**config.mk**
```make
export PLATFORM = asap7
export DESIGN_NAME = spi_master_alu_link_flat
export DESIGN_NICKNAME = d
export VERILOG_FILES = /design/src/rtl/spi_link_pkg.sv /design/src/rtl/spi_master_alu_link_if.sv /design/src/rtl/spi_tick_gen.sv /design/src/rtl/spi_master_alu_link.sv /design/src/flat_wrapper.sv
export SDC_FILE = /design/constraint.sdc
export NUM_CORES = 1
export LEC_CHECK = 0
export ABC_AREA = 1
export BUFFER_PORTS_ARGS = -buffer_cell BUFx2_ASAP7_75t_R
export CAP_MARGIN = 0
export CORE_UTILIZATION = 45
export CORNER = BC
export CTS_CLUSTER_SIZE = 8
export DETAILED_ROUTE_END_ITERATION = 8
export PLACE_DENSITY = 0.74
export REMOVE_ABC_BUFFERS = 1
export SETUP_SLACK_MARGIN = 10.0
export SLEW_MARGIN = 15
export SYNTH_ARGS = -nofsm -noshare
export SYNTH_HDL_FRONTEND = slang
export SYNTH_HIERARCHICAL = 1
export SYNTH_MINIMUM_KEEP_SIZE = 0
export SYNTH_SLANG_ARGS = --single-unit
```
**constraint.sdc**
```tcl
# times in ps, capacitances in fF
create_clock -name i_clk -period 311 [get_ports i_clk]
set_clock_uncertainty 5 [all_clocks]
set_input_delay 77.75 -clock i_clk [delete_from_list [all_inputs] [get_ports i_clk]]
set_output_delay 77.75 -clock i_clk [all_outputs]
set_load 0.5 [all_outputs]
```
**src/rtl/spi_link_pkg.sv**
```systemverilog
// Shared types and constants for the SPI ALU link master.
//   state_e      : transaction FSM states
//   FRAME_BITS   : bits per CS-low frame (3 bytes)
//   RESP_*       : where the slave's reply sits in the frame and in the reply byte
//   build_frame  : packs the outgoing {A,B}, {6'b0,op}, dummy bytes MSB first
package spi_link_pkg;

    typedef enum logic [1:0] {
        IDLE  = 2'd0,
        SETUP = 2'd1,
        SHIFT = 2'd2,
        HOLD  = 2'd3
    } state_e;

    localparam int unsigned FRAME_BITS    = 24;
    localparam int unsigned RESP_BYTE_IDX = 2;

    // Bit positions inside the reply byte
    localparam int unsigned RESP_Z_POS   = 7;
    localparam int unsigned RESP_C_POS   = 6;
    localparam int unsigned RESP_V_POS   = 5;
    localparam int unsigned RESP_N_POS   = 4;
    localparam int unsigned RESP_RES_MSB = 3;
    localparam int unsigned RESP_RES_LSB = 0;

    function automatic logic [FRAME_BITS-1:0] build_frame(
        input logic [3:0] a,
        input logic [3:0] b,
        input logic [1:0] op
    );
        return {a, b, 6'b0, op, 8'h00};
    endfunction

endpackage

```
**src/rtl/spi_master_alu_link_if.sv**
```systemverilog
// Bundle of the front-end handshake and SPI pin signals of the ALU link master.
//   front end : start, a, b, op (in to master); result, z/c/v/n, busy, done (out)
//   SPI pins  : cs, sclk, mosi (out of master); miso (in to master)
// modport master is used by spi_master_alu_link; modport slave is the far side
// (front end plus SPI slave board).
interface spi_master_alu_link_if;

    logic       start;
    logic [3:0] a;
    logic [3:0] b;
    logic [1:0] op;
    logic       miso;
    logic       cs;
    logic       sclk;
    logic       mosi;
    logic [3:0] result;
    logic       z;
    logic       c;
    logic       v;
    logic       n;
    logic       busy;
    logic       done;

    modport master (
        input  start, a, b, op, miso,
        output cs, sclk, mosi, result, z, c, v, n, busy, done
    );

    modport slave (
        output start, a, b, op, miso,
        input  cs, sclk, mosi, result, z, c, v, n, busy, done
    );

endinterface

```
**src/rtl/spi_tick_gen.sv**
```systemverilog
// Half-period tick generator for the SPI clock.
//   i_clk, i_rst_n : system clock, async active-low reset
//   i_enable       : counting enabled; counter held at 0 while low
//   o_tick         : one-cycle pulse every CLK_DIV cycles while enabled
module spi_tick_gen #(
    parameter int unsigned CLK_DIV = 4
) (
    input  logic i_clk,
    input  logic i_rst_n,
    input  logic i_enable,
    output logic o_tick
);

    localparam int unsigned CNT_W = (CLK_DIV > 1) ? $clog2(CLK_DIV) : 1;
    localparam logic [CNT_W-1:0] CNT_LAST = CNT_W'(CLK_DIV - 1);

    if (CLK_DIV < 1) begin : g_bad_div
        $error("spi_tick_gen: CLK_DIV must be 1 or greater");
    end

    logic [CNT_W-1:0] r_cnt;
    logic             w_last;

    assign w_last = (r_cnt == CNT_LAST);
    assign o_tick = i_enable && w_last;

    always_ff @(posedge i_clk or negedge i_rst_n) begin
        if (!i_rst_n) begin
            r_cnt <= '0;
        end else if (!i_enable || w_last) begin
            r_cnt <= '0;
        end else begin
            r_cnt <= r_cnt + 1'b1;
        end
    end

endmodule

```
**src/rtl/spi_master_alu_link.sv**
```systemverilog
// SPI mode-0 master that runs one ALU transaction per accepted start:
// sends {A,B}, {6'b0,op}, dummy; keeps the MISO byte received during the dummy
// byte as {Z,C,V,N,result}.
//   i_clk, i_rst_n : system clock, async active-low reset
//   spi_bus        : front-end handshake and SPI pins (master modport)
// CS, SCLK and MOSI are driven directly from flops.
module spi_master_alu_link
    import spi_link_pkg::*;
#(
    parameter int unsigned CLK_DIV = 4
) (
    input  logic                  i_clk,
    input  logic                  i_rst_n,
    spi_master_alu_link_if.master spi_bus
);

    state_e                r_state;
    logic [4:0]            r_bit_cnt;   // falling SCLK edges seen in this frame
    logic [FRAME_BITS-1:0] r_tx;        // MSB is the bit currently on MOSI
    logic [7:0]            r_rx;
    logic                  r_cs;
    logic                  r_sclk;
    logic [3:0]            r_result;
    logic                  r_z;
    logic                  r_c;
    logic                  r_v;
    logic                  r_n;
    logic                  r_busy;
    logic                  r_done;

    logic                  w_tick;
    logic                  w_tick_en;
    logic                  w_last_bit;
    logic                  w_in_resp;

    assign w_tick_en  = (r_state != IDLE);
    assign w_last_bit = (r_bit_cnt == 5'(FRAME_BITS - 1));
    assign w_in_resp  = (r_bit_cnt >= 5'(RESP_BYTE_IDX * 8));

    spi_tick_gen #(
        .CLK_DIV (CLK_DIV)
    ) u_tick_gen (
        .i_clk    (i_clk),
        .i_rst_n  (i_rst_n),
        .i_enable (w_tick_en),
        .o_tick   (w_tick)
    );

    always_ff @(posedge i_clk or negedge i_rst_n) begin
        if (!i_rst_n) begin
            r_state   <= IDLE;
            r_bit_cnt <= '0;
            r_tx      <= '0;
            r_rx      <= '0;
            r_cs      <= 1'b1;
            r_sclk    <= 1'b0;
            r_result  <= '0;
            r_z       <= 1'b0;
            r_c       <= 1'b0;
            r_v       <= 1'b0;
            r_n       <= 1'b0;
            r_busy    <= 1'b0;
            r_done    <= 1'b0;
        end else begin
            r_done <= 1'b0;
            case (r_state)
                IDLE: begin
                    if (spi_bus.start) begin
                        r_state   <= SETUP;
                        r_cs      <= 1'b0;
                        r_busy    <= 1'b1;
                        r_tx      <= build_frame(spi_bus.a, spi_bus.b, spi_bus.op);
                        r_rx      <= '0;
                        r_bit_cnt <= '0;
                    end
                end
                SETUP: begin
                    if (w_tick) begin
                        r_sclk  <= 1'b1;
                        r_state <= SHIFT;
                    end
                end
                SHIFT: begin
                    if (w_tick) begin
                        if (r_sclk) begin
                            // End of high phase: sample MISO, advance MOSI
                            r_sclk    <= 1'b0;
                            r_bit_cnt <= r_bit_cnt + 1'b1;
                            if (w_in_resp) begin
                                r_rx <= {r_rx[6:0], spi_bus.miso};
                            end
                            // Last bit stays on MOSI through HOLD
                            if (!w_last_bit) begin
                                r_tx <= {r_tx[FRAME_BITS-2:0], 1'b0};
                            end
                        end else if (r_bit_cnt == 5'(FRAME_BITS)) begin
                            r_state <= HOLD;
                        end else begin
                            r_sclk <= 1'b1;
                        end
                    end
                end
                HOLD: begin
                    if (w_tick) begin
                        r_cs      <= 1'b1;
                        r_result  <= r_rx[RESP_RES_MSB:RESP_RES_LSB];
                        r_z       <= r_rx[RESP_Z_POS];
                        r_c       <= r_rx[RESP_C_POS];
                        r_v       <= r_rx[RESP_V_POS];
                        r_n       <= r_rx[RESP_N_POS];
                        r_done    <= 1'b1;
                        r_busy    <= 1'b0;
                        r_bit_cnt <= '0;
                        r_state   <= IDLE;
                    end
                end
                default: r_state <= IDLE;
            endcase
        end
    end

    assign spi_bus.cs     = r_cs;
    assign spi_bus.sclk   = r_sclk;
    assign spi_bus.mosi   = r_tx[FRAME_BITS-1];
    assign spi_bus.result = r_result;
    assign spi_bus.z      = r_z;
    assign spi_bus.c      = r_c;
    assign spi_bus.v      = r_v;
    assign spi_bus.n      = r_n;
    assign spi_bus.busy   = r_busy;
    assign spi_bus.done   = r_done;

endmodule

```
**src/flat_wrapper.sv**
```systemverilog
// flat-port wrapper written by rule: the top's interface ports become plain ports
module spi_master_alu_link_flat import spi_link_pkg::*;
#(
    parameter int unsigned CLK_DIV = 4
)
  (i_clk, i_rst_n, spi_bus_start, spi_bus_a, spi_bus_b, spi_bus_op, spi_bus_miso, spi_bus_cs, spi_bus_sclk, spi_bus_mosi, spi_bus_result, spi_bus_z, spi_bus_c, spi_bus_v, spi_bus_n, spi_bus_busy, spi_bus_done);
  spi_master_alu_link_if spi_bus_i ();
  input  logic i_clk;
  input  logic i_rst_n;
  input wire logic [$bits(spi_bus_i.start)-1:0] spi_bus_start;
  input wire logic [$bits(spi_bus_i.a)-1:0] spi_bus_a;
  input wire logic [$bits(spi_bus_i.b)-1:0] spi_bus_b;
  input wire logic [$bits(spi_bus_i.op)-1:0] spi_bus_op;
  input wire logic [$bits(spi_bus_i.miso)-1:0] spi_bus_miso;
  output wire logic [$bits(spi_bus_i.cs)-1:0] spi_bus_cs;
  output wire logic [$bits(spi_bus_i.sclk)-1:0] spi_bus_sclk;
  output wire logic [$bits(spi_bus_i.mosi)-1:0] spi_bus_mosi;
  output wire logic [$bits(spi_bus_i.result)-1:0] spi_bus_result;
  output wire logic [$bits(spi_bus_i.z)-1:0] spi_bus_z;
  output wire logic [$bits(spi_bus_i.c)-1:0] spi_bus_c;
  output wire logic [$bits(spi_bus_i.v)-1:0] spi_bus_v;
  output wire logic [$bits(spi_bus_i.n)-1:0] spi_bus_n;
  output wire logic [$bits(spi_bus_i.busy)-1:0] spi_bus_busy;
  output wire logic [$bits(spi_bus_i.done)-1:0] spi_bus_done;
  assign spi_bus_i.start = spi_bus_start;
  assign spi_bus_i.a = spi_bus_a;
  assign spi_bus_i.b = spi_bus_b;
  assign spi_bus_i.op = spi_bus_op;
  assign spi_bus_i.miso = spi_bus_miso;
  assign spi_bus_cs = spi_bus_i.cs;
  assign spi_bus_sclk = spi_bus_i.sclk;
  assign spi_bus_mosi = spi_bus_i.mosi;
  assign spi_bus_result = spi_bus_i.result;
  assign spi_bus_z = spi_bus_i.z;
  assign spi_bus_c = spi_bus_i.c;
  assign spi_bus_v = spi_bus_i.v;
  assign spi_bus_n = spi_bus_i.n;
  assign spi_bus_busy = spi_bus_i.busy;
  assign spi_bus_done = spi_bus_i.done;
  spi_master_alu_link #(.CLK_DIV(CLK_DIV)) u_core (.i_clk(i_clk), .i_rst_n(i_rst_n), .spi_bus(spi_bus_i));
endmodule
```
==> reports/qor.yml, run 1 <==
drv_slew: 0
start_util_pct: 45.9
critPathMaxStageDelay_ps: 47
cellPowerDensity_mw_per_mm2: 5980
timing.hold.ws_ps: 33.9
diodes: 0
clock_path_buffers: 2
ant_nets: 0
slowest_stage: "DFFASRHQNx1"
wl_um: 550
crit_type: "flip-flop to flip-flop"
crit_fanout: 15
area_growth_pct: 14.8
finalHoldViolCount: 0
drt-pass1-iter-count: 4
cts_hold_buf: 0
cap_violations: 0
die_y_um: 11.1
detailroute.via_count: 2319
async_reset_ff_share_pct: 100
critPathLaunch: "u_core/r_state[1]$_DFFE_PN0P_"
place_ws_ps: 78.5
numPortBuffers: 26
ys_seq_elements: 45
r2r_end: "u_core/r_rx[3]$_DFFE_PN0P_"
crit_top_cell: "NAND2x1"
ctsResizeCount: 0
die_w_um: 11.1
fin_ws_ps: 72.4
r2r_start: "u_core/r_state[1]$_DFFE_PN0P_"
synth_top_area_share_pct: 46.2
overflow: 0
drc: 0
min_to: "u_core/spi_bus.busy$_DFFE_PN0P_"
fmax_mhz: 4190
synthTopCellsByCount: "45 x DFFASRHQNx1, 39 x INVx1, 35 x AO21x1, 35 x NAND2x1, 30 x NOR2x1"
min_from: "u_core/spi_bus.busy$_DFFE_PN0P_"
core_um2: 80.4
slew_headroom_pct: 52.4
arrival_ps: 262
critPathCaptureType: "flip-flop"
path_buf_inv: 3
clock_tree.root_cell: "BUFx2"
post_drt_wl_per_cell_um: 1.37
cts_setup_buffers: 0
yosysMostFrequentCell: "DFFASRHQNx1"
rrSetupSlack_ps: 72
avgSynthCellArea_um2: 0.140
setup_viol: 0
cts_tree: "done"
grt_pass1_wl_um: 944
min_path_type: "flip-flop to flip-flop"
status: "complete, no violations"
hpwl_um: 406
synth_area_leaders: "DFFASRHQNx1 46%, OAI21x1 8.5%, AO21x1 8.3%"
setup_tns_ps: 0
nNetsFinal: 348
clkSinkCount: 45
seq_area_frac_synth_pct: 46.2
place_area_um2: 41.7
min_path_cells: 1
clock_latency_ps: 42
ys_types: 23
netlist_area_um2: 36.9
synth-main-ff-cell: "DFFASRHQNx1"
final_core_util_pct: 52.7
worstRegToRegCells: 10
htreeDepth: 2
die_area_um2: 122
grt_pass1_vias: 2182
fin_crit_sh_pct: 76.7
rsz0062_at_grt: "no"
ir_worst_vdd_mv: 2.36
drt_iter0_drc: 42
crit_chain: "AND2x2 -> INVx1 -> AND2x4 -> NAND2x1 -> AOI21x1 -> BUFx3 -> NAND2x1 -> BUFx3 -> NAND2x1 -> OAI21x1"
globalRouteTotalUtil_pct: 5.78
layout-drive-gt1-share_pct: 19.4
synth_warnings: 34
place_congestion: 0.517
yosysTopAreaCell: "DFFASRHQNx1"
io_pins: 27
grt_max_degree: 46
fin_area_um2: 42.4
worst_pin_slew_ps: 152
postSynthCellCount: 264
critPathRequiredTime_ps: 334
avgViaCountPerCell: 5.78
leakage_nw: 22.2
rows: 33
path_delay_family: "simple AND/OR/NAND/NOR gates"
path_clk_slew_ps: 32
final.min_clock_period_ps: 239
cp-start-kind: "flip-flop"
cts_buffers: 5
## cell usage in the layout (no fill, tap or decap), drive strengths merged
master | Yosys | routed
TIEHI | 2 | 45
AND3 | 4 | 4
NAND3 | 3 | 3
DFFASRHQN | 45 | 45
BUF | 12 | 37
INV | 42 | 45
AND2 | 7 | 7
AO21 | 36 | 36
NAND2 | 41 | 41
AOI21 | 8 | 8
NOR2 | 34 | 34
OA21 | 3 | 3
OAI21 | 27 | 27
## final cells by class
class | instances | area (um^2)
repair buffers | 32 | 2.48
inverters | 42 | 1.91
flip-flops and latches | 45 | 17.1
clock inverters | 3 | 0.262
multi-input cells | 163 | 16.4
fillers | 437 | 38.0
well taps | 66 | 1.92
tie cells | 45 | 1.97
clock buffers | 5 | 0.365
## registers in the layout, indices dropped and copies added, names as in the netlist
name and flops:
u_core/spi_bus.n 1, u_core/r_rx 8, u_core/spi_bus.z 1, u_core/u_tick_gen/r_cnt 2, u_core/spi_bus.cs 1, u_core/spi_bus.sclk 1, u_core/r_state 2, u_core/spi_bus.c 1
u_core/spi_bus.done 1, u_core/spi_bus.result 4, u_core/spi_bus.v 1, u_core/spi_bus.busy 1, u_core/r_tx 16, u_core/r_bit_cnt 5
## routing by layer
metal / vias up / wire length (um) / global-route usage, %
M7: - / 0 / 0
M6: 0 / 0 / 0
M5: 0 / 16 / 1.60
M4: 20 / 33 / 1.71
M3: 101 / 280 / 11.9
M2: 1287 / 219 / 13.1
M1: 911 / - / -
## report_power, final
group          internal [mW]  total, mW  switching [mW]
clock network         0.0292      0.107          0.0779
logic                0.00307     0.0141          0.0110
registers              0.132      0.132               0
total                  0.164      0.253          0.0890
## per-stage QoR
stage	cells	power [mW]
after floorplan	295	0.142
after CTS	401	0.255
final	401	0.253
after global placement	393	0.150
after global routing	401	0.262
after detailed placement	393	0.151
## cell families (layout without fill, tap and decap cells)
| group | count (synthesis) | in the layout | share of synthesized area (%) |
|---|---|---|---|
| other cells | 2 | 45 | 0.237 |
| compound gates | 74 | 74 | 20.5 |
| flops | 45 | 45 | 46.2 |
| simple gates | 89 | 89 | 23.9 |
| buf+inv | 54 | 82 | 9.13 |
## how the worst max path moves through the flow
stage,end,slack (ps),cells after the start
2_1_floorplan,u_core/r_rx[0]$_DFFE_PN0P_,10,6
3_3_place_gp,u_core/r_rx[4]$_DFFE_PN0P_,83,9
3_5_place_dp,u_core/r_rx[3]$_DFFE_PN0P_,79,10
4_1_cts,u_core/r_rx[3]$_DFFE_PN0P_,73,10
5_1_grt,u_core/r_rx[3]$_DFFE_PN0P_,64,10
6_report,u_core/r_rx[3]$_DFFE_PN0P_,72,10
Note: power is estimated with default switching activity, not from simulation.
==> inputs of run 2 (changes only) <==
--- a/config.mk
+++ b/config.mk
@@ -12,7 +12,7 @@
 export CORNER = BC
 export CTS_CLUSTER_SIZE = 8
 export DETAILED_ROUTE_END_ITERATION = 8
-export PLACE_DENSITY = 0.74
+export PLACE_DENSITY = 0.77
 export REMOVE_ABC_BUFFERS = 1
 export SETUP_SLACK_MARGIN = 10.0
 export SLEW_MARGIN = 15
==> constraint.sdc (replaced) <==
# times in ps, capacitances in fF
create_clock -name i_clk -period 200 [get_ports i_clk]
set_clock_uncertainty 5 [all_clocks]
set_input_delay 50 -clock i_clk [delete_from_list [all_inputs] [get_ports i_clk]]
set_output_delay 50 -clock i_clk [all_outputs]
set_load 0.5 [all_outputs]
==> reports/qor.yml, run 2 (same netlist as run 1, synthesis figures left out) <==
status: "complete, no violations"  # unchanged
drc: 0  # unchanged
clock_path_buffers: 2  # unchanged
rsz0062_at_grt: "yes"  # was no
cap_violations: 0  # unchanged
p_sw_mw: 0.132  # was 0.0890 mW
fin_crit_sh_pct: 96.0  # was 76.7%
min_path_type: "primary input to async pin"  # was flip-flop to flip-flop
final.min_clock_period_ps: 192  # was 239 ps
place_congestion: 0.513  # was 0.517
ant_nets: 0  # unchanged
grt_max_degree: 30  # was 46
regMostFlops: "u_core/r_tx"  # unchanged
die_w_um: 11.1  # unchanged
crit_fanout: 5  # was 15
leakage_nw: 26.7  # was 22.2 nW
reg.largest.list: "u_core/r_tx (16), u_core/r_rx (8), u_core/r_bit_cnt (5)"  # unchanged
io_pins: 27  # unchanged
use_m3_pct: 13.7  # was 11.9%
r2r_end: "u_core/r_tx[9]$_DFFE_PN0P_"  # was u_core/r_rx[3]$_DFFE_PN0P_
pwr-share-clk_pct: 45.2  # was 42.3%
most-common-layout-cells: "45 x DFFASRHQNx1, 45 x TIEHIx1, 36 x INVx1, 35 x AO21x1, 31 x BUFx2"  # was 45 x DFFASRHQNx1, 45 x TIEHIx1, 39 x INVx1, 35 x NAND2x1, 35 x AO21x1
p_int_mw: 0.285  # was 0.164 mW
arrival_ps: 217  # was 262 ps
timing.hold.ws_ps: 10.7  # was 33.9 ps
drv_slew: 0  # unchanged
critPathRequiredTime_ps: 225  # was 334 ps
layout-drive-gt1-share_pct: 26.8  # was 19.4%
detailroute.via_count: 2432  # was 2319
crit_top_cell: "NAND2x2"  # was NAND2x1
rrSetupSlack_ps: 8  # was 72 ps
numPortBuffers: 26  # unchanged
overflow: 0  # unchanged
clock_latency_ps: 42  # about the same
critPathMaxStageDelay_ps: 49  # was 47 ps
avgViaCountPerCell: 5.78  # about the same
worstRegToRegCells: 9  # was 10
post_drt_wl_per_cell_um: 1.46  # was 1.37 um
critPathCaptureType: "flip-flop"  # unchanged
slew_headroom_pct: 71.8  # was 52.4%
p_sw_share_pct: 31.7  # was 35.1%
slowest_stage: "DFFASRHQNx1"  # unchanged
drt-pass1-iter-count: 3  # was 4
cp-start-kind: "flip-flop"  # unchanged
grt_use_m2_pct: 15.1  # was 13.1%
fin_area_um2: 45.2  # was 42.4 um^2
grt_pass1_wl_um: 1060  # was 944 um
largest_reg_flops: 16  # unchanged
grt_pass1_vias: 2332  # was 2182
ir_worst_vdd_mv: 2.63  # was 2.36 mV
num-fill-cells: 421  # was 437
path_clk_slew_ps: 31  # was 32 ps
hpwl_um: 440  # was 406 um
wl_um: 616  # was 550 um
die_y_um: 11.1  # unchanged
r2r_start: "u_core/r_state[0]$_DFFE_PN0P_"  # was u_core/r_state[1]$_DFFE_PN0P_
clock_tree.root_cell: "BUFx2"  # unchanged
cts_buffers: 5  # unchanged
rows: 33  # unchanged
setup_viol: 0  # unchanged
drt_iter0_drc: 61  # was 42
busiest_layer: "M2"  # unchanged
htreeDepth: 2  # unchanged
worst_pin_slew_ps: 90.4  # was 152 ps
clkSinkCount: 45  # unchanged
diodes: 0  # unchanged
cellPowerDensity_mw_per_mm2: 9240  # was 5980 mW/mm^2
pwr-share-seq_pct: 49.2  # was 52.1%
area_growth_pct: 22.4  # was 14.8%
crit_type: "flip-flop to flip-flop"  # unchanged
total_power_mw: 0.417  # was 0.253 mW
globalRouteTotalUtil_pct: 6.61  # was 5.78%
start_util_pct: 45.9  # unchanged
setup_tns_ps: 0  # unchanged
core_um2: 80.4  # unchanged
die_area_um2: 122  # unchanged
finalHoldViolCount: 0  # unchanged
grt_util_m4_pct: 1.71  # unchanged
nNetsFinal: 368  # was 348
power_frac_comb_pct: 5.6  # about the same
fmax_mhz: 5210  # was 4190 MHz
cts_tree: "done"  # unchanged
crit_chain: "AND2x2 -> INVx2 -> AND2x4 -> NAND2x2 -> AOI21x1 -> NAND2x2 -> BUFx6f -> NAND2x1 -> OAI21x1"  # was AND2x2 -> INVx1 -> AND2x4 -> NAND2x1 -> AOI21x1 -> BUFx3 -> NAND2x1 -> BUFx3 -> NAND2x1 -> OAI21x1
place_area_um2: 43.0  # was 41.7 um^2
run 2: cell types whose count changed in the layout (fill, tap and decap cells not counted), sizes merged:
cell and delta:
NOR2 +1, INV -1, BUF +20
run 2: metal layers:
layer  vias to the layer above  routed length, um
M3                         115                316
M7                           -                  0
M4                          19                 42
M2                        1347                239
M6                           0                  0
M5                           0                 17
M1                         951                  -
run 2: cell type report:
class | count | area [um^2] | share of cell area (%)
Clock inverter | 2 | 0.146 | 0.323
Tie cell | 45 | 1.97 | 4.36
Multi-Input combinational cell | 164 | 16.9 | 37.5
Tap cell | 66 | 1.92 | 4.26
Clock buffer | 6 | 0.598 | 1.32
Sequential cell | 45 | 17.1 | 37.8
Timing Repair Buffer | 51 | 4.58 | 10.1
Inverter | 42 | 1.95 | 4.33
run 2: worst max-delay path: cells and delay by family (launching register included):
family	cells	cell delay [ps]
and+or+nand+nor	5	77
DFF	1	49
AOI/OAI and AO/OA	2	22
buffers and inverters	2	26
run 2: what timing repair did:
action                     in CTS  in global routing
pin swaps                       8                 10
setup buffers                   3                  1
setup endpoints to repair      28                 32
gates resized for setup         8                 12
hold buffers                    0                  0
cloned                          4                  0
run 2: worst max path at each step:
stage / slack, ps / end / cells past startpoint / start
after global routing: 2 / u_core/r_rx[0]$_DFFE_PN0P_ / 9 / u_core/r_state[0]$_DFFE_PN0P_
final: 8 / u_core/r_tx[9]$_DFFE_PN0P_ / 9 / u_core/r_state[0]$_DFFE_PN0P_
after global placement: 11 / u_core/r_tx[23]$_DFFE_PN0P_ / 8 / u_core/r_state[0]$_DFFE_PN0P_
after floorplan: -101 / u_core/r_rx[0]$_DFFE_PN0P_ / 6 / u_core/r_state[0]$_DFFE_PN0P_
after CTS: 10 / u_core/r_tx[17]$_DFFE_PN0P_ / 7 / u_core/r_state[0]$_DFFE_PN0P_
after detailed placement: 7 / u_core/r_bit_cnt[3]$_DFFE_PN0P_ / 9 / u_core/r_state[1]$_DFFE_PN0P_
run 2: through the flow:
step,util [%],setup slack (ps),std cells
after floorplan,-,-101,295
after global placement,53.5,10.7,405
after detailed placement,53.5,7.07,405
after CTS,55.5,10.4,420
after global routing,56.2,1.54,421
final,56.2,8.05,421
run 2: power groups by stage:
stage	logic [mW]	clock network (mW)	registers, mW
3_5_place_dp	0.0232	0	0.212
3_3_place_gp	0.0231	0	0.212
2_1_floorplan	0.00860	0	0.212
4_1_cts	0.0233	0.190	0.205
5_1_grt	0.0253	0.199	0.205
6_report	0.0235	0.189	0.205
==> inputs of run 3 (changes only) <==
--- a/config.mk
+++ b/config.mk
@@ -14,7 +14,7 @@
 export DETAILED_ROUTE_END_ITERATION = 8
 export PLACE_DENSITY = 0.77
 export REMOVE_ABC_BUFFERS = 1
-export SETUP_SLACK_MARGIN = 10.0
+export SETUP_SLACK_MARGIN = 30.0
 export SLEW_MARGIN = 15
 export SYNTH_ARGS = -nofsm -noshare
 export SYNTH_HDL_FRONTEND = slang
==> reports/qor.yml, run 3 (same netlist as run 1, synthesis figures left out) <==
status: "complete, no violations"  # unchanged
slowest_stage: "DFFASRHQNx1"  # unchanged
place_congestion: 0.513  # unchanged
layout-drive-gt1-share_pct: 30.2  # was 26.8%
crit_type: "flip-flop to flip-flop"  # unchanged
crit_top_cell: "NAND2x2"  # unchanged
cts_buffers: 5  # unchanged
post_drt_wl_per_cell_um: 1.54  # was 1.46 um
timing.hold.ws_ps: 10.8  # was 10.7 ps
critPathMaxStageDelay_ps: 46  # was 49 ps
m4WireLength_um: 51  # was 42 um
path_clk_slew_ps: 31  # about the same
grt_max_degree: 30  # unchanged
placed_cells: 405  # unchanged
critPathRequiredTime_ps: 223  # was 225 ps
avgViaCountPerCell: 5.91  # was 5.78
drv_slew: 0  # unchanged
crit_fanout: 5  # unchanged
die_y_um: 11.1  # unchanged
final.min_clock_period_ps: 191  # was 192 ps
area_growth_pct: 26.5  # was 22.4%
cts_tree: "done"  # unchanged
cts_hold_buf: 0  # unchanged
setup_viol: 0  # unchanged
most-common-layout-cells: "45 x DFFASRHQNx1, 45 x TIEHIx1, 36 x BUFx3, 35 x AO21x1, 34 x INVx1"  # was 45 x DFFASRHQNx1, 45 x TIEHIx1, 36 x INVx1, 35 x AO21x1, 31 x BUFx2
finalHoldViolCount: 0  # unchanged
worst_pin_slew_ps: 91.2  # was 90.4 ps
diodes: 0  # unchanged
m3_length_um: 339  # was 316 um
clock_path_buffers: 2  # unchanged
grt_pass1_vias: 2349  # was 2332
wl_m2_um: 256  # was 239 um
rsz0062_at_grt: "yes"  # unchanged
start_util_pct: 45.9  # unchanged
fin_crit_sh_pct: 95.6  # was 96.0%
overflow: 0  # unchanged
slew_headroom_pct: 71.5  # was 71.8%
cellPowerDensity_mw_per_mm2: 8930  # was 9240 mW/mm^2
core_um2: 80.4  # unchanged
grt_pass1_wl_um: 1070  # was 1060 um
numPortBuffers: 26  # unchanged
fmax_mhz: 5230  # was 5210 MHz
detailroute.via_count: 2557  # was 2432
ir_worst_vdd_mv: 2.66  # was 2.63 mV
drc: 0  # unchanged
nNetsFinal: 380  # was 368
critPathCaptureType: "flip-flop"  # unchanged
wl_um: 666  # was 616 um
clock_tree.root_cell: "BUFx2"  # unchanged
crit_chain: "AND2x2 -> INVx2 -> AND2x4 -> NAND2x2 -> AOI21x1 -> NAND2x2 -> BUFx6f -> NAND2x2 -> OAI21x1"  # was AND2x2 -> INVx2 -> AND2x4 -> NAND2x2 -> AOI21x1 -> NAND2x2 -> BUFx6f -> NAND2x1 -> OAI21x1
path_buf_inv: 2  # unchanged
clkSinkCount: 45  # unchanged
hpwl_um: 440  # unchanged
reg.largest.list: "u_core/r_tx (16), u_core/r_rx (8), u_core/r_bit_cnt (5)"  # unchanged
clock_latency_ps: 41  # was 42 ps
fin_cells: 433  # was 421
leakage_nw: 28.8  # was 26.7 nW
io_pins: 27  # unchanged
die_area_um2: 122  # unchanged
drt-pass1-iter-count: 3  # unchanged
cp-start-kind: "flip-flop"  # unchanged
arrival_ps: 214  # was 217 ps
htreeDepth: 2  # unchanged
rows: 33  # unchanged
cap_violations: 0  # unchanged
setup_tns_ps: 0  # unchanged
die_w_um: 11.1  # unchanged
globalRouteTotalUtil_pct: 6.68  # was 6.61%
min_path_type: "primary input to async pin"  # unchanged
regMostFlops: "u_core/r_tx"  # unchanged
drt_iter0_drc: 61  # unchanged
largest_reg_flops: 16  # unchanged
path_delay_family: "simple AND/OR/NAND/NOR gates"  # unchanged
ant_nets: 0  # unchanged
==> run 3: cell count changes in the layout (fill, tap and decap cells not counted) <==
cell and delta:
AND2x2 -1, NAND2x2 +2, AND2x6 +1, BUFx6f -1, INVx4 +1, BUFx3 +20
INVx2 +1, AND2x4 +2, NAND2x1 -2, BUFx2 -9, INVx1 -2
==> run 3: metal layers <==
layer / global-route usage [%] / share of wire, % / up-vias
M1: - / - / 977
M2: 15.2 / 38 / 1440
M3: 13.9 / 51 / 121
M4: 1.71 / 7.7 / 19
M5: 1.71 / 2.6 / 0
M6: 0 / 0 / 0
M7: 0 / 0 / -
==> run 3: worst reg2reg max path, delay by kind of cell, from the launching register on <==
family                 cells  stage delay (ps)
buffers and inverters      2               27
flip-flops                 1               46
AND/OR/NAND/NOR            5               79
AO/OA/AOI/OAI              2               21
==> run 3: metrics by stage <==
stage	total power, mW	worst slack, ps	area [um^2]	util [%]
2_1_floorplan	0.221	-101	37.3	-
5_1_grt	0.430	0.415	46.7	58.1
6_report	0.417	8.86	46.7	58.1
3_3_place_gp	0.235	10.7	43.0	53.5
4_1_cts	0.419	9.97	45.4	56.5
3_5_place_dp	0.235	7.07	43.0	53.5
==> run 3: repair_timing <==
item / in CTS / in global routing
setup buffers: 6 / 8
cloned: 4 / 2
pin swaps: 9 / 3
resized for setup: 22 / 12
setup endpoints to repair: 44 / 47
==> run 3: cell type report <==
| type | instances | area [um^2] |
|---|---|---|
| Tie cell | 45 | 1.97 |
| Timing Repair Buffer | 61 | 5.53 |
| Clock buffer | 6 | 0.598 |
| Fill cell | 412 | 33.7 |
| Multi-Input combinational cell | 166 | 17.4 |
| Clock inverter | 2 | 0.146 |
| Inverter | 42 | 2.01 |
| Tap cell | 66 | 1.92 |
| Sequential cell | 45 | 17.1 |
==> run 3: worst paths after layout <==
| check | startpoint | end | slack [ps] | cells past startpoint |
|---|---|---|---|---|
| max | u_core/r_state[0]$_DFFE_PN0P_ | u_core/r_tx[11]$_DFFE_PN0P_ | 9 | 9 |
| min | i_rst_n | u_core/spi_bus.result[0]$_DFFE_PN0P_ | 11 | 1 |
| max reg2reg | u_core/r_state[0]$_DFFE_PN0P_ | u_core/r_tx[11]$_DFFE_PN0P_ | 9 | 9 |
| min reg2reg | u_core/r_tx[15]$_DFFE_PN0P_ | u_core/r_tx[15]$_DFFE_PN0P_ | 42 | 2 |
| max in group asynchronous | i_rst_n | u_core/r_tx[10]$_DFFE_PN0P_ | 115 | 2 |
| min in group i_clk | spi_bus_miso | u_core/r_rx[0]$_DFFE_PN0P_ | 16 | 3 |
==> run 3: report_power, final <==
group	total, mW	leakage (nW)	internal, mW	switching, mW
logic	0.0236	23.5	0.00575	0.0178
registers	0.205	4.79	0.205	0
clock network	0.188	0.544	0.0739	0.114
total	0.417	28.8	0.285	0.132
